This design was run with modified .lib files in place of the original ASAP7 PDK's. Gate delays, capacitances and power were changed (see the excerpt below), so these are not the results of the original ASAP7. The PDK's .lef, .gds and wire RC files are unchanged.

[config.mk]
export PLATFORM = asap7
export DESIGN_NAME = decode_queue_flat
export DESIGN_NICKNAME = d
export VERILOG_FILES = /design/src/rtl/decode_pkg.sv /design/src/rtl/decode_queue_if.sv /design/src/rtl/decode_fifo_mem.sv /design/src/rtl/decode_queue.sv /design/src/flat_wrapper.sv
export SDC_FILE = /design/constraint.sdc
export NUM_CORES = 1
export LEC_CHECK = 0
export ABC_AREA = 1
export BUFFER_PORTS_ARGS = -buffer_cell BUFx3_ASAP7_75t_R
export CORE_MARGIN = 1.5
export CORE_UTILIZATION = 25
export CORNER = TC
export DETAILED_ROUTE_END_ITERATION = 10
export GPL_ROUTABILITY_DRIVEN = 0
export PLACE_DENSITY_LB_ADDON = 0.3
export SETUP_SLACK_MARGIN = 40.0
export SKIP_LAST_GASP = 1
export SLEW_MARGIN = 15
export SYNTH_ARGS = -nofsm -noshare
export SYNTH_HDL_FRONTEND = slang
export SYNTH_SLANG_ARGS = --single-unit
export TC_NLDM_LIB_FILES = /design/modified/asap7sc7p5t_AO_RVT_TT_nldm_211120.lib /design/modified/asap7sc7p5t_INVBUF_RVT_TT_nldm_220122.lib /design/modified/asap7sc7p5t_OA_RVT_TT_nldm_211120.lib /design/modified/asap7sc7p5t_SIMPLE_RVT_TT_nldm_211120.lib /design/modified/asap7sc7p5t_SEQ_RVT_TT_nldm_220123.lib
[constraint.sdc]
# times in ps, capacitances in fF
create_clock -name clock -period 140 [get_ports clock]
set_input_delay 14 -clock clock [delete_from_list [all_inputs] [get_ports clock]]
set_output_delay 14 -clock clock [all_outputs]
set_load 5 [all_outputs]
[src/rtl/decode_pkg.sv]
// LC-3 decode definitions: opcodes, control encodings, decoded-control struct, decode function.
// Latency: decode_instr is purely combinational.
// Backpressure: none; the function is stateless.
package decode_pkg;

  typedef enum logic [3:0] {
    OP_BR   = 4'b0000,
    OP_ADD  = 4'b0001,
    OP_LD   = 4'b0010,
    OP_ST   = 4'b0011,
    OP_JSR  = 4'b0100,
    OP_AND  = 4'b0101,
    OP_LDR  = 4'b0110,
    OP_STR  = 4'b0111,
    OP_RTI  = 4'b1000,
    OP_NOT  = 4'b1001,
    OP_LDI  = 4'b1010,
    OP_STI  = 4'b1011,
    OP_JMP  = 4'b1100,
    OP_RES  = 4'b1101,
    OP_LEA  = 4'b1110,
    OP_TRAP = 4'b1111
  } opcode_t;

  // Writeback source select
  localparam logic [1:0] W_ALU = 2'd0;
  localparam logic [1:0] W_PC  = 2'd1;
  localparam logic [1:0] W_MEM = 2'd2;

  // Address offset select for the PC/address adder
  localparam logic [1:0] PC1_ZERO = 2'b00;
  localparam logic [1:0] PC1_OFF6 = 2'b01;
  localparam logic [1:0] PC1_OFF9 = 2'b10;

  // ALU operation select
  localparam logic [1:0] ALU_ADD = 2'b00;
  localparam logic [1:0] ALU_AND = 2'b01;
  localparam logic [1:0] ALU_NOT = 2'b10;

  typedef struct packed {
    logic [5:0] E_control;   // {alu_control[1:0], pcselect1[1:0], pcselect2, op2select}
    logic       Mem_Control; // indirect access
    logic [1:0] W_Control;   // writeback source
    logic       illegal;     // unsupported opcode
  } dec_ctrl_t;

  localparam int CTRL_W = $bits(dec_ctrl_t);

  // Unsupported opcodes leave every control at 0 and only raise illegal.
  function automatic dec_ctrl_t decode_instr(input logic [15:0] instr);
    dec_ctrl_t  d;
    logic [1:0] alu;
    logic [1:0] pc1;
    logic       pc2;
    logic       op2;
    d   = '0;
    alu = ALU_ADD;
    pc1 = PC1_ZERO;
    pc2 = 1'b0;
    op2 = 1'b0;
    case (opcode_t'(instr[15:12]))
      OP_ADD: op2 = ~instr[5];
      OP_AND: begin alu = ALU_AND; op2 = ~instr[5]; end
      OP_NOT: begin alu = ALU_NOT; op2 = 1'b1; end
      OP_BR:  begin pc1 = PC1_OFF9; pc2 = 1'b1; end
      OP_ST:  begin pc1 = PC1_OFF9; pc2 = 1'b1; end
      OP_LD:  begin pc1 = PC1_OFF9; pc2 = 1'b1; d.W_Control = W_MEM; end
      OP_LDI: begin pc1 = PC1_OFF9; pc2 = 1'b1; d.W_Control = W_MEM; d.Mem_Control = 1'b1; end
      OP_STI: begin pc1 = PC1_OFF9; pc2 = 1'b1; d.Mem_Control = 1'b1; end
      OP_LEA: begin pc1 = PC1_OFF9; pc2 = 1'b1; d.W_Control = W_PC; end
      OP_LDR: begin pc1 = PC1_OFF6; d.W_Control = W_MEM; end
      OP_STR: pc1 = PC1_OFF6;
      OP_JMP: pc1 = PC1_ZERO;
      default: d.illegal = 1'b1;
    endcase
    d.E_control = {alu, pc1, pc2, op2};
    return d;
  endfunction

endpackage

[src/rtl/decode_queue_if.sv]
// Fetch-side and execute-side handshake bundle of the decode queue.
// Latency: wires only.
// Backpressure: in_ready/out_ready carry the valid/ready flow control.
interface decode_queue_if #(
  parameter int DATA_W = 16,
  parameter int CNT_W  = 3
);
  logic              in_valid;
  logic              in_ready;
  logic [DATA_W-1:0] instr_dout;
  logic [DATA_W-1:0] npc_in;
  logic              flush;
  logic              out_valid;
  logic              out_ready;
  logic [DATA_W-1:0] IR;
  logic [DATA_W-1:0] npc_out;
  logic [5:0]        E_control;
  logic              Mem_Control;
  logic [1:0]        W_Control;
  logic              illegal;
  logic [CNT_W-1:0]  count;

  // Environment side: fetch producer plus execute consumer
  modport master (
    output in_valid, instr_dout, npc_in, flush, out_ready,
    input  in_ready, out_valid, IR, npc_out, E_control, Mem_Control,
           W_Control, illegal, count
  );

  // Queue side
  modport slave (
    input  in_valid, instr_dout, npc_in, flush, out_ready,
    output in_ready, out_valid, IR, npc_out, E_control, Mem_Control,
           W_Control, illegal, count
  );
endinterface

[src/rtl/decode_fifo_mem.sv]
// Storage array for decoded queue entries: one write port, one head read port.
// Latency: write lands at the clock edge; read is combinational from the registers.
// Backpressure: none; the controller only writes free slots.
module decode_fifo_mem #(
  parameter int WIDTH = 42,
  parameter int DEPTH = 4,
  localparam int PTR_W = $clog2(DEPTH)
) (
  input  logic             clock,
  input  logic             wr_en,
  input  logic [PTR_W-1:0] wr_addr,
  input  logic [WIDTH-1:0] wr_data,
  input  logic [PTR_W-1:0] rd_addr,
  output logic [WIDTH-1:0] rd_data
);
  logic [WIDTH-1:0] mem [DEPTH];

  // Store the incoming entry at the write pointer
  always_ff @(posedge clock) begin
    if (wr_en) mem[wr_addr] <= wr_data;
  end

  assign rd_data = mem[rd_addr];
endmodule

[src/rtl/decode_queue.sv]
// LC-3 decode stage feeding a DEPTH-entry FIFO of decoded instructions.
// Latency: 1 cycle from accept to head; outputs come only from stored state.
// Backpressure: in_ready drops when full (no full bypass); head held while out_ready=0.
module decode_queue
  import decode_pkg::*;
#(
  parameter int DATA_W = 16,
  parameter int DEPTH  = 4,
  parameter int CNT_W  = $clog2(DEPTH + 1)
) (
  input logic          clock,
  input logic          reset,
  decode_queue_if.slave bus
);
  localparam int PTR_W = $clog2(DEPTH);
  localparam logic [CNT_W-1:0] FULL_CNT = CNT_W'(DEPTH);

  typedef struct packed {
    logic [DATA_W-1:0] ir;
    logic [DATA_W-1:0] npc;
    dec_ctrl_t         ctrl;
  } entry_t;

  localparam int ENTRY_W = $bits(entry_t);

  logic [PTR_W-1:0] wr_ptr;
  logic [PTR_W-1:0] rd_ptr;
  logic [CNT_W-1:0] cnt;
  logic             push;
  logic             pop;
  logic             not_empty;
  entry_t           wr_entry;
  entry_t           head;

  assign not_empty     = (cnt != '0);
  assign bus.in_ready  = (cnt < FULL_CNT);
  assign bus.out_valid = not_empty;
  assign bus.count     = cnt;

  // Flush wins over both sides, so neither push nor pop is allowed to act
  assign push = bus.in_valid && bus.in_ready && !bus.flush;
  assign pop  = not_empty && bus.out_ready && !bus.flush;

  // Decode at enqueue so the head carries ready-made controls
  always_comb begin
    wr_entry      = '0;
    wr_entry.ir   = bus.instr_dout;
    wr_entry.npc  = bus.npc_in;
    wr_entry.ctrl = decode_instr(bus.instr_dout[15:0]);
  end

  decode_fifo_mem #(
    .WIDTH (ENTRY_W),
    .DEPTH (DEPTH)
  ) u_mem (
    .clock   (clock),
    .wr_en   (push),
    .wr_addr (wr_ptr),
    .wr_data (wr_entry),
    .rd_addr (rd_ptr),
    .rd_data (head)
  );

  // Pointer and occupancy tracking; reset and flush both empty the queue
  always_ff @(posedge clock) begin
    if (!reset || bus.flush) begin
      wr_ptr <= '0;
      rd_ptr <= '0;
      cnt    <= '0;
    end else begin
      if (push) wr_ptr <= wr_ptr + PTR_W'(1);
      if (pop)  rd_ptr <= rd_ptr + PTR_W'(1);
      case ({push, pop})
        2'b10:   cnt <= cnt + CNT_W'(1);
        2'b01:   cnt <= cnt - CNT_W'(1);
        default: cnt <= cnt;
      endcase
    end
  end

  // Head fields, forced to zero while the queue is empty
  always_comb begin
    bus.IR          = '0;
    bus.npc_out     = '0;
    bus.E_control   = '0;
    bus.Mem_Control = 1'b0;
    bus.W_Control   = '0;
    bus.illegal     = 1'b0;
    if (not_empty) begin
      bus.IR          = head.ir;
      bus.npc_out     = head.npc;
      bus.E_control   = head.ctrl.E_control;
      bus.Mem_Control = head.ctrl.Mem_Control;
      bus.W_Control   = head.ctrl.W_Control;
      bus.illegal     = head.ctrl.illegal;
    end
  end
endmodule

[src/flat_wrapper.sv]
// flat-port wrapper written by rule: the top's interface ports become plain ports
module decode_queue_flat import decode_pkg::*;
#(
  parameter int DATA_W = 16,
  parameter int DEPTH  = 4,
  parameter int CNT_W  = $clog2(DEPTH + 1)
)
  (clock, reset, bus_in_valid, bus_instr_dout, bus_npc_in, bus_flush, bus_out_ready, bus_in_ready, bus_out_valid, bus_IR, bus_npc_out, bus_E_control, bus_Mem_Control, bus_W_Control, bus_illegal, bus_count);
  decode_queue_if #(.DATA_W(DATA_W), .CNT_W(CNT_W)) bus_i ();
  input logic clock;
  input logic reset;
  input wire logic [$bits(bus_i.in_valid)-1:0] bus_in_valid;
  input wire logic [$bits(bus_i.instr_dout)-1:0] bus_instr_dout;
  input wire logic [$bits(bus_i.npc_in)-1:0] bus_npc_in;
  input wire logic [$bits(bus_i.flush)-1:0] bus_flush;
  input wire logic [$bits(bus_i.out_ready)-1:0] bus_out_ready;
  output wire logic [$bits(bus_i.in_ready)-1:0] bus_in_ready;
  output wire logic [$bits(bus_i.out_valid)-1:0] bus_out_valid;
  output wire logic [$bits(bus_i.IR)-1:0] bus_IR;
  output wire logic [$bits(bus_i.npc_out)-1:0] bus_npc_out;
  output wire logic [$bits(bus_i.E_control)-1:0] bus_E_control;
  output wire logic [$bits(bus_i.Mem_Control)-1:0] bus_Mem_Control;
  output wire logic [$bits(bus_i.W_Control)-1:0] bus_W_Control;
  output wire logic [$bits(bus_i.illegal)-1:0] bus_illegal;
  output wire logic [$bits(bus_i.count)-1:0] bus_count;
  assign bus_i.in_valid = bus_in_valid;
  assign bus_i.instr_dout = bus_instr_dout;
  assign bus_i.npc_in = bus_npc_in;
  assign bus_i.flush = bus_flush;
  assign bus_i.out_ready = bus_out_ready;
  assign bus_in_ready = bus_i.in_ready;
  assign bus_out_valid = bus_i.out_valid;
  assign bus_IR = bus_i.IR;
  assign bus_npc_out = bus_i.npc_out;
  assign bus_E_control = bus_i.E_control;
  assign bus_Mem_Control = bus_i.Mem_Control;
  assign bus_W_Control = bus_i.W_Control;
  assign bus_illegal = bus_i.illegal;
  assign bus_count = bus_i.count;
  decode_queue #(.DATA_W(DATA_W), .DEPTH(DEPTH), .CNT_W(CNT_W)) u_core (.clock(clock), .reset(reset), .bus(bus_i));
endmodule
[asap7_excerpts/config.mk]
# From asap7/config.mk (excerpt)
# The design's config.mk overrides what is set with ?=.
export DONT_USE_CELLS          = *x1p*_ASAP7* *xp*_ASAP7*
export DONT_USE_CELLS          += SDF* ICG*
export MIN_ROUTING_LAYER       ?= M2
export MIN_CLK_ROUTING_LAYER   ?= M4
export MAX_ROUTING_LAYER       ?= M7
[asap7_excerpts/tech.lef]
# From asap7/lef/asap7_tech_1x_201209.lef (excerpt)
LAYER M1
  TYPE ROUTING ;
  DIRECTION VERTICAL ;
  PITCH 0.036 ;
  WIDTH 0.018 ;
END M1
LAYER M2
  TYPE ROUTING ;
  DIRECTION HORIZONTAL ;
  WIDTH 0.018 ;
  PITCH 0.045 0.036 ;
END M2
LAYER M3
  TYPE ROUTING ;
  DIRECTION VERTICAL ;
  PITCH 0.036 ;
  WIDTH 0.018 ;
END M3
LAYER M4
  TYPE ROUTING ;
  DIRECTION HORIZONTAL ;
  PITCH 0.048 ;
  WIDTH 0.024 ;
END M4
LAYER M5
  TYPE ROUTING ;
  DIRECTION VERTICAL ;
  PITCH 0.048 ;
  WIDTH 0.024 ;
END M5
LAYER M6
  TYPE ROUTING ;
  DIRECTION HORIZONTAL ;
  PITCH 0.064 ;
  WIDTH 0.032 ;
END M6
LAYER M7
  TYPE ROUTING ;
  DIRECTION VERTICAL ;
  PITCH 0.064 ;
  WIDTH 0.032 ;
  TYPE ROUTING ;
  DIRECTION VERTICAL ;
END M7
# From asap7/lef/asap7sc7p5t_28_R_1x_220121a.lef (excerpt)
SITE asap7sc7p5t
  CLASS CORE ;
  SIZE 0.054 BY 0.270 ;
END asap7sc7p5t
[asap7_excerpts/setRC.tcl]
# From asap7/setRC.tcl (excerpt)
# kohm/um and fF/um, for estimates until the routed wires are extracted.
set_layer_rc -layer M2 -resistance 4.62311E-02 -capacitance 1.84542E-01
set_layer_rc -layer M3 -resistance 3.63251E-02 -capacitance 1.53955E-01
set_layer_rc -layer M4 -resistance 2.03083E-02 -capacitance 1.89434E-01
set_layer_rc -layer M5 -resistance 1.93005E-02 -capacitance 1.71593E-01
set_layer_rc -layer M6 -resistance 1.18619E-02 -capacitance 1.76146E-01
set_layer_rc -layer M7 -resistance 1.25311E-02 -capacitance 1.47030E-01
set_wire_rc -signal -resistance 3.23151E-02 -capacitance 1.73323E-01
set_wire_rc -clock -resistance 5.13971E-02 -capacitance 1.44549E-01
[asap7_excerpts/modified/cells.lib]
/* modified .lib (not the original values) */
/* Excerpt of the modified library that the flow read. It holds, for a selection of cell families,
   the type with the most instances after synthesis (run 1). It also covers part of the worst setup
   path after synthesis (run 1). Delay tables are given for some arcs of that path, cut to the rows
   and columns near its slews and loads. Of an arc's conditions, only those that set its delay on
   the path are kept. Further tables are examples, with their first few index points only. All files
   have the units and conditions of the first. Everything else is left out. */
/* /design/modified/asap7sc7p5t_AO_RVT_TT_nldm_211120.lib (modified) */
library (asap7sc7p5t_AO_RVT_TT_nldm_211120) {
  delay_model : table_lookup;
  capacitive_load_unit (1,ff);
  leakage_power_unit : "1pW";
  time_unit : "1ps";
  voltage_unit : "1V";
  nom_voltage : 0.7;
  lu_table_template (delay_template_7x7_x1) {
    variable_1 : input_net_transition;
    variable_2 : total_output_net_capacitance;
  }
  power_lut_template (power_template_7x7_x1) {
    variable_1 : input_transition_time;
    variable_2 : total_output_net_capacitance;
  }
  cell (AO21x1_ASAP7_75t_R) {
    area : 0.08748;
    leakage_power () {
      value : 145.6;
    }
    pin (Y) {
      direction : output;
      function : "(A1 * A2) + (B)";
      timing () {
        related_pin : "A1";
        timing_sense : positive_unate;
        timing_type : combinational;
        cell_rise (delay_template_7x7_x1) {
          index_1 ("5, 10");
          index_2 ("0.72, 1.44");
          values ( \
            "13.7994, 16.5078", \
            "14.7163, 17.4234" \
          );
        }
      }
      internal_power () {
        related_pin : "B";
        when : "(!A1 * !A2)";
        rise_power (power_template_7x7_x1) {
          index_1 ("5, 10");
          index_2 ("0.72, 1.44, 2.88");
          values ( \
            "0.0778254, 0.080947, 0.0835026", \
            "0.0746222, 0.0775675, 0.0802171" \
          );
        }
      }
    }
    pin (A1) {
      direction : input;
      capacitance : 0.67279;
    }
    pin (A2) {
      direction : input;
      capacitance : 0.689724;
    }
    pin (B) {
      direction : input;
      capacitance : 0.690592;
    }
  }
}
/* /design/modified/asap7sc7p5t_INVBUF_RVT_TT_nldm_220122.lib (modified) */
library (asap7sc7p5t_INVBUF_RVT_TT_nldm_211120) {
  lu_table_template (delay_template_7x7_x1) {
    variable_1 : input_net_transition;
    variable_2 : total_output_net_capacitance;
  }
  cell (BUFx2_ASAP7_75t_R) {
    area : 0.0729;
    leakage_power () {
      value : 96.8625;
    }
    pin (Y) {
      direction : output;
      function : "A";
    }
    pin (A) {
      direction : input;
      capacitance : 0.560993;
    }
  }
  cell (BUFx3_ASAP7_75t_R) {
    area : 0.08748;
    pin (Y) {
      direction : output;
      function : "A";
      timing () {
        related_pin : "A";
        timing_sense : positive_unate;
        timing_type : combinational;
        cell_fall (delay_template_7x7_x1) {
          index_1 ("20, 40");
          index_2 ("11.52, 23.04");
          values ( \
            "19.9961, 27.3538", \
            "23.8469, 31.1352" \
          );
        }
      }
    }
    pin (A) {
      direction : input;
      capacitance : 0.661069;
    }
  }
  cell (INVx1_ASAP7_75t_R) {
    area : 0.04374;
    leakage_power () {
      value : 40.927;
    }
    pin (Y) {
      direction : output;
      function : "!A";
      timing () {
        related_pin : "A";
        timing_sense : negative_unate;
        timing_type : combinational;
        cell_fall (delay_template_7x7_x1) {
          index_1 ("5, 10, 20");
          index_2 ("2.88, 5.76, 11.52, 23.04");
          values ( \
            "7.45452, 12.7815, 23.4513, 44.676", \
            "8.45698, 13.765, 24.3738, 45.6349", \
            "10.489, 15.7873, 26.4474, 47.6147" \
          );
        }
      }
    }
    pin (A) {
      direction : input;
      capacitance : 0.607529;
    }
  }
}
/* /design/modified/asap7sc7p5t_OA_RVT_TT_nldm_211120.lib (modified) */
library (asap7sc7p5t_OA_RVT_TT_nldm_211120) {
  lu_table_template (delay_template_7x7_x1) {
    variable_1 : input_net_transition;
    variable_2 : total_output_net_capacitance;
  }
  cell (OA211x2_ASAP7_75t_R) {
    area : 0.11664;
    leakage_power () {
      value : 107.743;
    }
    pin (Y) {
      direction : output;
      function : "(A1 * B * C) + (A2 * B * C)";
    }
    pin (A1) {
      direction : input;
      capacitance : 0.53202;
    }
    pin (A2) {
      direction : input;
      capacitance : 0.56343;
    }
    pin (B) {
      direction : input;
      capacitance : 0.429255;
    }
    pin (C) {
      direction : input;
      capacitance : 0.440855;
    }
  }
  cell (OAI21x1_ASAP7_75t_R) {
    area : 0.11664;
    pin (Y) {
      direction : output;
      function : "(!A1 * !A2) + (!B)";
      timing () {
        related_pin : "B";
        timing_sense : negative_unate;
        timing_type : combinational;
        when : "(!A1 * A2)";
        cell_rise (delay_template_7x7_x1) {
          index_1 ("20, 40");
          index_2 ("0.72, 1.44, 2.88");
          values ( \
            "6.23745, 7.61143, 9.85075", \
            "8.29727, 10.2547, 13.339" \
          );
        }
      }
    }
    pin (A1) {
      direction : input;
      capacitance : 1.21252;
    }
    pin (A2) {
      direction : input;
      capacitance : 1.03822;
    }
    pin (B) {
      direction : input;
      capacitance : 1.36325;
    }
  }
}
/* /design/modified/asap7sc7p5t_SIMPLE_RVT_TT_nldm_211120.lib (modified) */
library (asap7sc7p5t_SIMPLE_RVT_TT_nldm_211120) {
  lu_table_template (delay_template_7x7_x1) {
    variable_1 : input_net_transition;
    variable_2 : total_output_net_capacitance;
  }
  power_lut_template (power_template_7x7_x1) {
    variable_1 : input_transition_time;
    variable_2 : total_output_net_capacitance;
  }
  cell (AND3x1_ASAP7_75t_R) {
    area : 0.08748;
    leakage_power () {
      value : 90.684;
    }
    pin (Y) {
      direction : output;
      function : "(A * B * C)";
      timing () {
        related_pin : "A";
        timing_sense : positive_unate;
        timing_type : combinational;
        cell_rise (delay_template_7x7_x1) {
          index_1 ("40, 80");
          index_2 ("1.44, 2.88, 5.76");
          values ( \
            "19.8185, 23.5458, 30.2933", \
            "23.5786, 27.3365, 34.2182" \
          );
        }
      }
    }
    pin (A) {
      direction : input;
      capacitance : 0.501292;
    }
    pin (B) {
      direction : input;
      capacitance : 0.470063;
    }
    pin (C) {
      direction : input;
      capacitance : 0.469446;
    }
  }
  cell (NAND2x1_ASAP7_75t_R) {
    area : 0.08748;
    leakage_power () {
      value : 75.7255;
    }
    pin (Y) {
      direction : output;
      function : "(!A) + (!B)";
      timing () {
        related_pin : "A";
        timing_sense : negative_unate;
        timing_type : combinational;
        cell_rise (delay_template_7x7_x1) {
          index_1 ("5, 10");
          index_2 ("0.72, 1.44, 2.88");
          values ( \
            "8.71676, 11.2067, 16.0632", \
            "10.1577, 12.7294, 17.5696" \
          );
        }
      }
      internal_power () {
        related_pin : "B";
        rise_power (power_template_7x7_x1) {
          index_1 ("5, 10");
          index_2 ("0.72, 1.44, 2.88");
          values ( \
            "0.126032, 0.131045, 0.135106", \
            "0.121074, 0.125002, 0.129545" \
          );
        }
      }
    }
    pin (A) {
      direction : input;
      capacitance : 1.19812;
    }
    pin (B) {
      direction : input;
      capacitance : 1.1983;
    }
  }
  cell (NOR2x1_ASAP7_75t_R) {
    area : 0.08748;
    leakage_power () {
      value : 93.5516;
    }
    pin (Y) {
      direction : output;
      function : "(!A * !B)";
      timing () {
        related_pin : "A";
        timing_sense : negative_unate;
        timing_type : combinational;
        cell_rise (delay_template_7x7_x1) {
          index_1 ("5, 10, 20");
          index_2 ("0.72, 1.44, 2.88");
          values ( \
            "7.31197, 9.52236, 13.8769", \
            "8.49657, 10.7244, 15.1015", \
            "10.3774, 12.8564, 17.257" \
          );
        }
      }
    }
    pin (A) {
      direction : input;
      capacitance : 0.971319;
    }
    pin (B) {
      direction : input;
      capacitance : 0.986665;
    }
  }
  cell (OR3x1_ASAP7_75t_R) {
    area : 0.08748;
    leakage_power () {
      value : 100.762;
    }
    pin (Y) {
      direction : output;
      function : "(A) + (B) + (C)";
      timing () {
        related_pin : "A";
        timing_sense : positive_unate;
        timing_type : combinational;
        cell_rise (delay_template_7x7_x1) {
          index_1 ("5, 10");
          index_2 ("0.72, 1.44");
          values ( \
            "7.58368, 9.32805", \
            "8.53883, 10.2799" \
          );
        }
      }
    }
    pin (A) {
      direction : input;
      capacitance : 0.733471;
    }
    pin (B) {
      direction : input;
      capacitance : 0.685797;
    }
    pin (C) {
      direction : input;
      capacitance : 0.686152;
    }
  }
  cell (XNOR2x2_ASAP7_75t_R) {
    area : 0.16038;
    leakage_power () {
      value : 250.729;
    }
    pin (Y) {
      direction : output;
      function : "(A * B) + (!A * !B)";
      timing () {
        related_pin : "A";
        timing_sense : positive_unate;
        timing_type : combinational;
        when : "B";
        cell_rise (delay_template_7x7_x1) {
          index_1 ("5, 10");
          index_2 ("1.44, 2.88");
          values ( \
            "14.9705, 17.4971", \
            "15.7599, 18.286" \
          );
        }
      }
    }
    pin (A) {
      direction : input;
      capacitance : 0.972655;
    }
    pin (B) {
      direction : input;
      capacitance : 0.940348;
    }
  }
}
/* /design/modified/asap7sc7p5t_SEQ_RVT_TT_nldm_220123.lib (modified) */
library (asap7sc7p5t_SEQ_RVT_TT_nldm_220123) {
  lu_table_template (delay_template_7x7) {
    variable_1 : input_net_transition;
    variable_2 : total_output_net_capacitance;
  }
  power_lut_template (passive_power_template_7x1) {
    variable_1 : input_transition_time;
  }
  cell (DFFHQNx1_ASAP7_75t_R) {
    area : 0.2916;
    leakage_power () {
      value : 135.545;
    }
    pin (QN) {
      direction : output;
      function : "IQN";
      timing () {
        related_pin : "CLK";
        timing_sense : non_unate;
        timing_type : rising_edge;
        cell_rise (delay_template_7x7) {
          index_1 ("5, 10");
          index_2 ("2.88, 5.76, 11.52, 23.04");
          values ( \
            "37.0108, 45.2615, 59.9151, 88.2192", \
            "38.0852, 46.3348, 60.9884, 89.2899" \
          );
        }
      }
    }
    pin (CLK) {
      direction : input;
      capacitance : 0.531704;
      internal_power () {
        when : "(!D * !QN)";
        fall_power (passive_power_template_7x1) {
          index_1 ("5, 10");
          values ( \
            "0.522192, 0.519069" \
          );
        }
      }
    }
    pin (D) {
      direction : input;
      capacitance : 0.625881;
    }
    ff (IQN,IQNN) {
      clocked_on : "CLK";
      next_state : "!D";
    }
  }
}
Results with the modified .lib:
; ---- The excerpt's cells in the synthesized netlist (run 1)
[synth_cells_by_type]
columns = lib_cell, n, total_area_um2
row1 = DFFHQNx1, 173, 50.447
row2 = INVx1, 133, 5.817
row3 = AO21x1, 106, 9.273
row4 = NAND2x1, 99, 8.661
row5 = NOR2x1, 66, 5.774
row6 = AND3x1, 63, 5.511
row7 = OA211x2, 62, 7.232
row8 = OAI21x1, 57, 6.648
row9 = BUFx2, 43, 3.135
row10 = BUFx3, 15, 1.312
row11 = OR3x1, 7, 0.612
row12 = XNOR2x2, 1, 0.160
row13 = other types (15), 147, 16.213
row14 = total, 972, 120.795

; ---- Worst setup path after synthesis (run 1), arc by arc
; OpenSTA, ideal clock, no wires.
[synth_path_start]
path_kind = flip-flop to output port
launch_clk_at_ps = 0.0
[synth_path_arcs]
columns = lib_cell, arc, edges, input_transition_ps, load_fF, cell_delay_ps
row1 = DFFHQNx1, CLK to QN, rise to rise, 0.0, 10.35, 55.9
row2 = AND3x1, A to Y, rise to rise, 61.3, 3.10, 26.1
row3 = INVx1, A to Y, rise to fall, 19.1, 5.78, 15.6
row4 = BUFx3, A to Y, fall to fall, 23.4, 13.63, 22.0
row5 = OAI21x1, B to Y, fall to rise, 20.2, 0.61, 6.0
row6 = INVx1, A to Y, rise to fall, 8.9, 5.56, 13.2
row7 = BUFx2, A to Y, fall to fall, 22.1, 5.00, 18.2
[synth_capture]
arrival_time_ps = 157.0
required_ps = 126.0
slack_ps = -31.0

Results with the modified .lib:
==> results of run 1 <==
## worst register-to-register path, stage by stage (launching register included)
cell	delay [ps]
DFFHQNx2	37
BUFx6f	11
AND2x4	10
INVx2	4
OR4x1	25
BUFx6f	14
BUFx12f	17
NAND2x2	20
OA21x2	13
## cell usage in the layout (no fill, tap or decap), types with 2 or more instances in the layout
cell | synthesis | final
AND2x2 | 12 | 8
AND2x4 | 1 | 5
AND3x1 | 63 | 59
AND3x4 | 2 | 7
AND4x1 | 2 | 2
AO21x1 | 106 | 106
AO21x2 | 37 | 37
AOI21x1 | 28 | 28
BUFx12f | 1 | 44
BUFx16f | 0 | 16
BUFx2 | 43 | 83
BUFx24 | 0 | 5
BUFx3 | 15 | 110
BUFx4 | 0 | 2
BUFx4f | 3 | 14
BUFx6f | 13 | 80
CKINVDCx5p33 | 0 | 2
DFFHQNx1 | 173 | 171
INVx1 | 133 | 113
INVx2 | 3 | 15
INVx3 | 0 | 6
INVx4 | 0 | 4
INVx6 | 0 | 6
INVx8 | 0 | 2
NAND2x1 | 99 | 62
NAND2x2 | 0 | 37
NOR2x1 | 66 | 4
NOR2x2 | 0 | 62
OA211x2 | 62 | 62
OA21x2 | 38 | 38
OAI21x1 | 57 | 57
OR2x2 | 2 | 2
OR3x1 | 7 | 7
OR4x1 | 3 | 3
## per-layer routing
layer,track usage (%),vias to the layer above,wire length [µm]
M7,0,-,0
M5,1.61,0,79
M2,14.4,5095,1390
M6,0,0,0
M1,-,3751,-
M3,11.9,371,1540
M4,1.37,67,182
## final timing paths
| kind | start | to | slack (ps) | cells past startpoint |
|---|---|---|---|---|
| min reg2reg | u_core.u_mem.mem[3][2] | u_core.u_mem.mem[3][2] | 33 | 1 |
| max | flop | bus_npc_out[6] | -56 | 7 |
| min | bus_npc_in[7] | u_core.u_mem.mem[1][17] | 3 | 4 |
| max reg2reg | u_core.bus.count[2] | u_core.u_mem.mem[2][19] | -21 | 8 |
## report_power, final
group | leakage (nW) | switching (W) | internal, W
logic | 132 | 0.000331 | 0.000344
registers | 22.7 | 0.000129 | 0.00160
clock network | 9.41 | 0.000714 | 0.000881
## cell type report
type                            count  area (µm²)  area share (%)
Timing Repair inverter              4       0.437           0.249
Tap cell                          160        4.67            2.66
Clock inverter                      8        1.18           0.672
Sequential cell                   173        50.5            28.7
Inverter                          136        6.62            3.77
Timing Repair Buffer              331        40.5            23.1
Multi-Input combinational cell    589        64.1            36.5
Clock buffer                       24        7.68            4.37
## logic make-up (layout without fill, tap and decap cells)
group                     after synthesis  after routing  synth area share [%]
buffers and inverters                 211            503                  10.7
AOI/OAI and AO/OA                     328            328                  28.2
DFF                                   173            173                  41.8
and+or+nand+nor                       258            259                  19.0
xor gates and xnor gates                2              2                 0.266
## sequential cells by signal, indices dropped and copies added (netlist names), named ones only
| name | flops |
|---|---|
| u_core.bus.count | 3 |
| u_core.wr_ptr | 2 |
| u_core.rd_ptr | 2 |
| u_core.u_mem.mem | 164 |
## through the flow
| step | util, % | area [µm²] | hold slack, ps | cells | setup slack, ps |
|---|---|---|---|---|---|
| final | 37.1 | 176 | 2.93 | 1425 | -56.1 |
| after global routing | 37.1 | 176 | 1.19 | 1425 | -62.7 |
| after CTS | 34.6 | 164 | 0.0987 | 1379 | -55.5 |
| after detailed placement | 29.0 | 137 | 30.9 | 1229 | -7.95 |
| after global placement | 29.0 | 137 | 31.1 | 1229 | -7.27 |
| after floorplan | - | 124 | 20.5 | 972 | -5.15 |
## cell usage after synthesis, types with 3 or more instances
master / count
DFFHQNx1: 173
INVx1: 133
AO21x1: 106
NAND2x1: 99
NOR2x1: 66
AND3x1: 63
OA211x2: 62
OAI21x1: 57
BUFx2: 43
OA21x2: 38
AO21x2: 37
AOI21x1: 28
BUFx3: 15
BUFx6f: 13
AND2x2: 12
OR3x1: 7
BUFx4f: 3
INVx2: 3
OR4x1: 3
## what timing repair did
item	4_1_cts	5_1_grt
hold endpoints to repair	133	0
pin swaps	4	27
endpoints found under the setup margin	220	220
setup buffers	23	37
gates resized for setup	166	137
cloned	13	9
hold buffers	82	0
==> summary.md, run 1 <==
| Metric | Value |
|---|---|
| Outcome | finished with violations |
| Failing checks | negative setup slack |
| Global route overflow | 0 |
| CP top delay family | flip-flops |
| Endpoint type of the worst setup path | primary output |
| Synth warn | 1 |
| TritonCTS Buffers | 17 |
| Clk pin slew, worst setup/hold paths | between 8 and 9 ps |
| Mapped Cells | 972 |
| Setup TNS | -4468 ps |
| Crit path largest cell delay | 49 ps |
| Final ANT Viol Nets | 0 |
| Class of the worst hold path | in -> reg |
| Filler cell count | 2,163 |
| Final worst setup slack | -56.1 ps |
| GRT Util Overall | 6.01% |
| Die area | around 620 µm² |
| Num ports | 84 |
| CTS H-tree lvls | 4 |
| CTS Root Cell | BUFx8 |
| Die H | 25.0 µm |
| CTS tree | done |
| Least-Margin Pin Slew | 44.5 ps |
| Worst slew margin | between 80 and 90% |
| Yosys cell types | 27 |
| First-pass GRT wire length | 4660 µm |
| Max-cap violation count | 0 |
| Yosys top cell by area | DFFHQNx1 |
| Setup CP Type | reg -> out |
| Final Hold Fails | 0 |
| DR vias/cell | approximately 6.5 |
| VDD IR-drop max | 0.00925 V |
| Static leakage | 164 nW |
| Routed WL per cell | 2.24 µm |
| Max-slew violation count | 0 |
| Share of post-route cells with drive strength above 1 | 51.5% |
| Clk buf depth | 2 |
| Final worst-path cycle share | 140% |
| Most common flop cell mapped by yosys | DFFHQNx1 |
| Num Clock Sinks | 173 |
| Iter 0 DRT Violations | 142 |
| Cell Chain, Critical Path | BUFx6f > BUFx12f > AO21x1 > AOI21x1 > OAI21x1 > INVx1 > BUFx3 |
| Largest net degree at the start of global routing | 24 |
| N_diodes | 0 |
| Syn Area/Cell | 0.124 µm² |
| Minimum clock period | 196 ps |
| Crit path buffers/inverters | 4 |
| Startpoint types | flop |
| RSZ-0062 raised after global routing | yes |
| Pwr/cell area | 22,800 nW/µm² |
| DRT Pass-1 Iters | 3 |
| Initial Utilization | 25.5% |
| Register area share after synthesis | approximately two fifths |
| Syn Nets | 1,009 |
| Number of port buffers | 83 |
| Num rows | 80 |
| Crit path max fanout | 9 |
| Synth top area share | 41.8% |
| WL final | 3200 µm |
| Core area | 474 µm² |
| Slowest cell on crit path | DFFHQNx3 |
| Synthesized flop and latch total | 173 |
| Clock latency on the worst-skew pair | 46 ps |
| Power Total | 0.00400 W |
| Die X | about 25 µm |
| CP Data Required Time | 126 ps |
| Drt drc | 0 |
| Vias in the first global route | 8,551 |
| Async SR Flop Fraction | 0% |
| Via Count | 9,284 |
| Synthesized area | 121 µm² |
| # nets final | 1,289 |
| FMAX | 5.10 GHz |
| Arr. time, crit path | between 150 and 200 ps |
| Synth top area cells | DFFHQNx1 (42%), AO21x1 (7.7%), NAND2x1 (7.2%), OA211x2 (6.0%), OAI21x1 (5.5%) |
| Clk_skew | 4.81 ps |
| Final HPWL DP | about 2000 µm |
| P&R area growth vs syn | 45.4% |
| Final setup fails | 218 |
(Power assumes the default switching activity.)
==> run 2: changes to the inputs <==
Settings changed: BUFFER_PORTS_ARGS -buffer_cell BUFx3_ASAP7_75t_R to unset, DONT_BUFFER_PORTS set to 1, MAX_ROUTING_LAYER set to M5.
Results with the modified .lib:
==> run 2 against run 1 <==
The run still ends with negative setup slack unresolved; largest cell class unchanged; clock power is 6% lower; combinational power shrank 5.2%; clock skew rose by 1.9 ps; highest routed layer unchanged; cell area fell by 4.2%; non-clock buffer count decreased by 67; global-route usage increased by 2.1 points; sequential power barely moved.
==> summary.md, run 2 (synthesis gave the netlist of run 1 again) <==
| Metric | Value |
|---|---|
| Outcome | finished with violations |
| Failing checks | negative setup slack |
| Least-Margin Pin Slew | around 50 ps |
| WL final | 3190 µm |
| Clock latency on the worst-skew pair | between 40 and 50 ps |
| DR vias/cell | around 6.7 |
| Leading cell type in the layout, fill and taps excluded | DFFHQNx1 |
| FMAX | around 5.2 GHz |
| Routed WL per cell | 2.35 µm |
| Final worst-path cycle share | 138% |
| Die X | 25.0 µm |
| Crit path max fanout | 8 |
| Placed instance area | 128 µm² |
| Final worst setup slack | -52.8 ps |
| Clk pin slew, worst setup/hold paths | 9 ps |
| Storage element area | just over 50 µm² |
| Setup TNS | -5677 ps |
| Global route overflow | 0 |
| Num ports | 84 |
| Number of port buffers | 0 |
| CTS Root Cell | BUFx8 |
| GRT Util Overall | a little over 8% |
| Minimum clock period | 193 ps |
| Final hold slack | 1.97 ps |
| RSZ-0062 raised after global routing | yes |
| Worst slew margin | 84.7% |
| Max FFs per register | between 150 and 200 |
| Fin area | 168 µm² |
| Clk_skew | 6.69 ps |
| Num rows | 80 |
| Routed length on M3 | around 1500 µm |
| M2 Wirelength | 1410 µm |
| R2r setup slk | -27 ps |
| Static leakage | ~150 nW |
| # nets final | 1,221 |
| Power Total | approximately 0.0039 W |
| CTS H-tree lvls | 4 |
| Via Count | 9,068 |
| Die H | approximately 25 µm |
| CP Data Required Time | 126 ps |
| Filler cell count | 2,159 |
| WL M4 | 163 µm |
| TritonCTS Buffers | 17 |
| Initial Utilization | 25.5% |
| Drt drc | 0 |
| Die area | 624 µm² |
| Setup CP Type | reg -> out |
| Final HPWL DP | 1930 µm |
| Multi-input logic area | 64.0 µm² |
| Pwr/cell area | 23,000 nW/µm² |
| N_diodes | 0 |
| Max-slew violation count | 0 |
| First-pass GRT wire length | 4770 µm |
| Startpoint types | flop |
| Final ANT Viol Nets | 0 |
| Vias in the first global route | approximately 8,300 |
| Final Hold Fails | 0 |
| CTS tree | done |
| DRT Pass-1 Iters | 4 |
| P&R area growth vs syn | 39.3% |
| Final setup fails | 218 |
| Class of the worst hold path | in -> reg |
| Largest net degree at the start of global routing | 32 |
| Share of post-route cells with drive strength above 1 | 51.2% |
| Clk buf depth | 2 |
| Arr. time, crit path | 179 ps |
| Largest reg by FF count | u_core.u_mem.mem |
| Commonest cells after routing, fill and taps aside | DFFHQNx1 (171), BUFx2 (113), AO21x1 (106), INVx1 (87) |
| Core area | 474 µm² |
| Iter 0 DRT Violations | approximately 200 |
| Num Clock Sinks | 173 |
| VDD IR-drop max | 0.00876 V |
| Max-cap violation count | 0 |
| Endpoint type of the worst setup path | primary output |
==> run 2: changes by cell type in the layout (fill, tap and decap cells not counted), moves of 2 or more <==
cell | before | now
NAND2x1 | 62 | 59
BUFx2 | 83 | 113
BUFx6f | 80 | 61
BUFx12f | 44 | 47
BUFx3 | 110 | 32
INVx1 | 113 | 87
BUFx4f | 14 | 10
INVx3 | 6 | 8
INVx2 | 15 | 41
NAND2x2 | 37 | 40
BUFx24 | 5 | 3
==> run 2: routing by layer <==
layer | GRT usage, % | vias up | share of wire, %
M7 | - | - | 0
M1 | - | 3613 | -
M4 | 1.64 | 81 | 5.1
M2 | 14.7 | 5035 | 44
M3 | 12.5 | 339 | 48
M5 | 1.59 | 0 | 2.6
M6 | - | 0 | 0
==> run 2: what timing repair did <==
action | 4_1_cts | 5_1_grt
setup buffers | 43 | 14
endpoints found under the setup margin | 220 | 220
gates resized for setup | 274 | 34
hold buffers | 113 | 0
endpoints found under the hold margin | 162 | 0
pin swaps | 34 | 23
gates cloned | 21 | 1
==> run 2: report_power, final <==
| group | leakage (nW) | internal, W | switching [W] |
|---|---|---|---|
| registers | 22.7 | 0.00160 | 0.000128 |
| clock network | 8.58 | 0.000782 | 0.000716 |
| logic | 122 | 0.000319 | 0.000323 |
| total | 154 | 0.00270 | 0.00117 |
==> run 2: area by class of cell <==
class | count | area share (%)
multi-input combinational | 588 | 38.0
sequential | 173 | 30.0
timing repair buffer | 264 | 19.9
inverter | 136 | 4.17
clock buffer | 21 | 4.00
tap | 160 | 2.77
clock inverter | 11 | 0.832
timing repair inverter | 4 | 0.269
==> run 2: worst max-delay path, cell delays in order (launching register included) <==
cell and delay, ps:
DFFHQNx3 48, BUFx6f 15, BUFx12f 13, AO21x1 20, AOI21x1 12, OAI21x1 7
INVx2 9
==> run 2: final timing paths <==
path,end,start,cells after the start
max,bus_npc_out[9],flop,6
max reg2reg,u_core.u_mem.mem[0][26],u_core.bus.count[2],9
min reg2reg,u_core.u_mem.mem[3][2],u_core.u_mem.mem[3][2],1
min,u_core.u_mem.mem[1][12],bus_npc_in[2],4
==> run 2: stage by stage <==
stage | utilization, % | setup slack [ps] | instances
after floorplan | - | -5.15 | 972
after global placement | 27.1 | -2.11 | 1133
after detailed placement | 27.1 | -2.65 | 1133
after CTS | 34.8 | -52.8 | 1342
after global routing | 35.5 | -59.1 | 1357
final | 35.5 | -52.8 | 1357
==> run 3: changes to the inputs <==
Settings changed: REMOVE_ABC_BUFFERS set to 1.
Results with the modified .lib:
==> run 3 against run 2 <==
Fmax decreased by 0.57%; global-route usage increased by 0.19 points; largest cell class unchanged; worst setup slack got worse by 1.1 ps; critical endpoint is now bus_npc_out[8]; clock power about the same; core utilization increased by 1.2 points; register-to-register slack improved by 11 ps; combinational power increased by 3.6%; highest routed layer unchanged; the flow still finishes with violations (negative setup slack); final cell count increased by 3.2%.
==> summary.md, run 3 (synthesis gave the netlist of run 1 again) <==
| Metric | Value |
|---|---|
| FMAX | approximately 5.2 GHz |
| WL M4 | 240 µm |
| WHS Endpoint | u_core.u_mem.mem[2][41] |
| Class of the worst hold path | in -> reg |
| Final HPWL DP | approximately 1900 µm |
| Clk pin slew, worst setup/hold paths | 9 ps |
| DRT Pass-1 Iters | 4 |
| DR vias/cell | 6.67 |
| Num ports | 84 |
| Clk_skew | 3.79 ps |
| Minimum clock period | 194 ps |
| Setup CP Type | reg -> out |
| Slowest cell on crit path | DFFHQNx3 |
| Critical R2R Capture | u_core.wr_ptr[1] |
| Final worst setup slack | -53.9 ps |
| Final hold slack | 2.17 ps |
| Startpoint types | flop |
| Num rows | 80 |
| Power Internal | 0.00273 W |
| Static leakage | between 150 and 200 nW |
| Worst hold path depth | 3 |
| Post-route insts no fill | 1,401 |
| Final setup fails | approximately 210 |
| Commonest cells after routing, fill and taps aside | DFFHQNx1 (172), BUFx2 (122), AO21x1 (106), INVx1 (88), BUFx6f (77) |
| Vias in the first global route | 8,399 |
| Endpoint type of the worst setup path | primary output |
| Pre-CTS setup slack | -7.29 ps |
| P&R area growth vs syn | 43.9% |
| N_diodes | 0 |
| Failing checks | negative setup slack |
| First-pass GRT wire length | 4790 µm |
| Max-cap violation count | 0 |
| Core area | 474 µm² |
| VDD IR-drop max | about 0.012 V |
| Reg2reg path depth | 10 |
| Crit path largest cell delay | 50 ps |
| Final ANT Viol Nets | 0 |
| Arr. time, crit path | 180 ps |
| Drt drc | 0 |
| Via Count | 9,349 |
| Comb power frac | 17.1% |
| Flop pwr share | 44.3% |
| Global route overflow | 0 |
| Max-slew violation count | 0 |
| Initial Utilization | 25.5% |
| R2r setup slk | -17 ps |
| TritonCTS Buffers | 17 |
| Iter 0 DRT Violations | 154 |
| Crit path max fanout | 14 |
| Die H | 25.0 µm |
| Clk buf depth | 2 |
| Pwr/cell area | 22,400 nW/µm² |
| Leading cell type in the layout, fill and taps excluded | DFFHQNx1 |
| Max FFs per register | 164 |
| Cell Chain, Critical Path | BUFx12f > BUFx6f > NAND2x1 > OA211x2 > OAI21x1 > INVx2 |
| CTS Root Cell | BUFx8 |
| Clock latency on the worst-skew pair | 45 ps |
| # nets final | 1,265 |
| Num Clock Sinks | 173 |
| CTS H-tree lvls | 4 |
| Worst slew margin | approximately 80% |
| Die X | about 25 µm |
| Filler cell count | 2,204 |
| Largest reg by FF count | u_core.u_mem.mem |
| CP top delay family | flip-flops |
| Psw | 0.00116 W |
| Worst R2R Start | u_core.bus.count[2] |
| CP Data Required Time | 126 ps |
| WL final | 3380 µm |
| Share of post-route cells with drive strength above 1 | 51.5% |
| GRT Util Overall | 8.34% |
| CTS tree | done |
| Largest net degree at the start of global routing | 29 |
| Routed WL per cell | between 2 and 2.5 µm |
| Clock power share | a little under 40% |
| Crit path buffers/inverters | 3 |
| RSZ-0062 raised after global routing | yes |
| Least-Margin Pin Slew | between 60 and 70 ps |
| Final worst-path cycle share | 138% |
| Number of port buffers | 0 |
| Sw frac | 29.7% |
| M2 Wirelength | about 1500 µm |
| Setup TNS | -3940 ps |
| Final Hold Fails | 0 |
| Outcome | finished with violations |
| Hold path start | bus_instr_dout[15] |
| Cells after DPL | 1,148 |
| Die area | 624 µm² |
| Routed length on M3 | 1600 µm |
## run 3: layout make-up
cell class              instances  area [µm²]  area share, %
multi-input cells             588        63.1           36.3
flip-flops and latches        173        50.5           29.0
repair buffers                312        40.7           23.4
clock buffers                  26        7.23           4.16
inverters                     136        6.95           4.00
well taps                     160        4.67           2.68
clock inverters                 6       0.744          0.428
## run 3: repair_timing
action / in CTS / in global routing
resized for setup: 246 / 121
hold buffers: 114 / 5
gates cloned: 19 / 10
hold endpoints to repair: 157 / 5
setup buffers: 40 / 33
endpoints found under the setup margin: 220 / 220
pin swaps: 10 / 81
## run 3: worst max path at each step
stage               slack, ps  cells after the start          endpoint
finish                    -54                      6    bus_npc_out[8]
global route              -62                      6    bus_npc_out[8]
CTS                       -52                      6  bus_E_control[1]
detailed placement         -7                      6  bus_W_Control[0]
global placement           -7                      6         bus_IR[4]
floorplan                -434                      4  bus_E_control[1]
## run 3: through the flow
stage               total power, W  cell area, µm²  util, %
floorplan                  0.00215             114        -
global placement           0.00222             129     27.3
detailed placement         0.00222             129     27.3
CTS                        0.00388             163     34.4
global route               0.00400             174     36.7
finish                     0.00389             174     36.7
## run 3: power by group through the flow
stage	sequential [W]	combinational [W]	clock (W)
3_3_place_gp	0.00172	0.000494	0
3_5_place_dp	0.00172	0.000497	0
6_report	0.00172	0.000664	0.00150
2_1_floorplan	0.00172	0.000430	0
5_1_grt	0.00173	0.000700	0.00157
4_1_cts	0.00172	0.000631	0.00153
## run 3: tightest hold or removal path, stage by stage
cell and delay, ps:
BUFx2 9, BUFx2 15, OA21x2 15
## run 3: routing by layer
metal | vias to the layer above | global-route usage, % | part of all wire, %
M1 | 3701 | - | -
M5 | 0 | 1.59 | 2.4
M2 | 5170 | 14.9 | 43
M3 | 401 | 12.4 | 47
M6 | 0 | - | 0
M7 | - | - | 0
M4 | 77 | 2.38 | 7.1
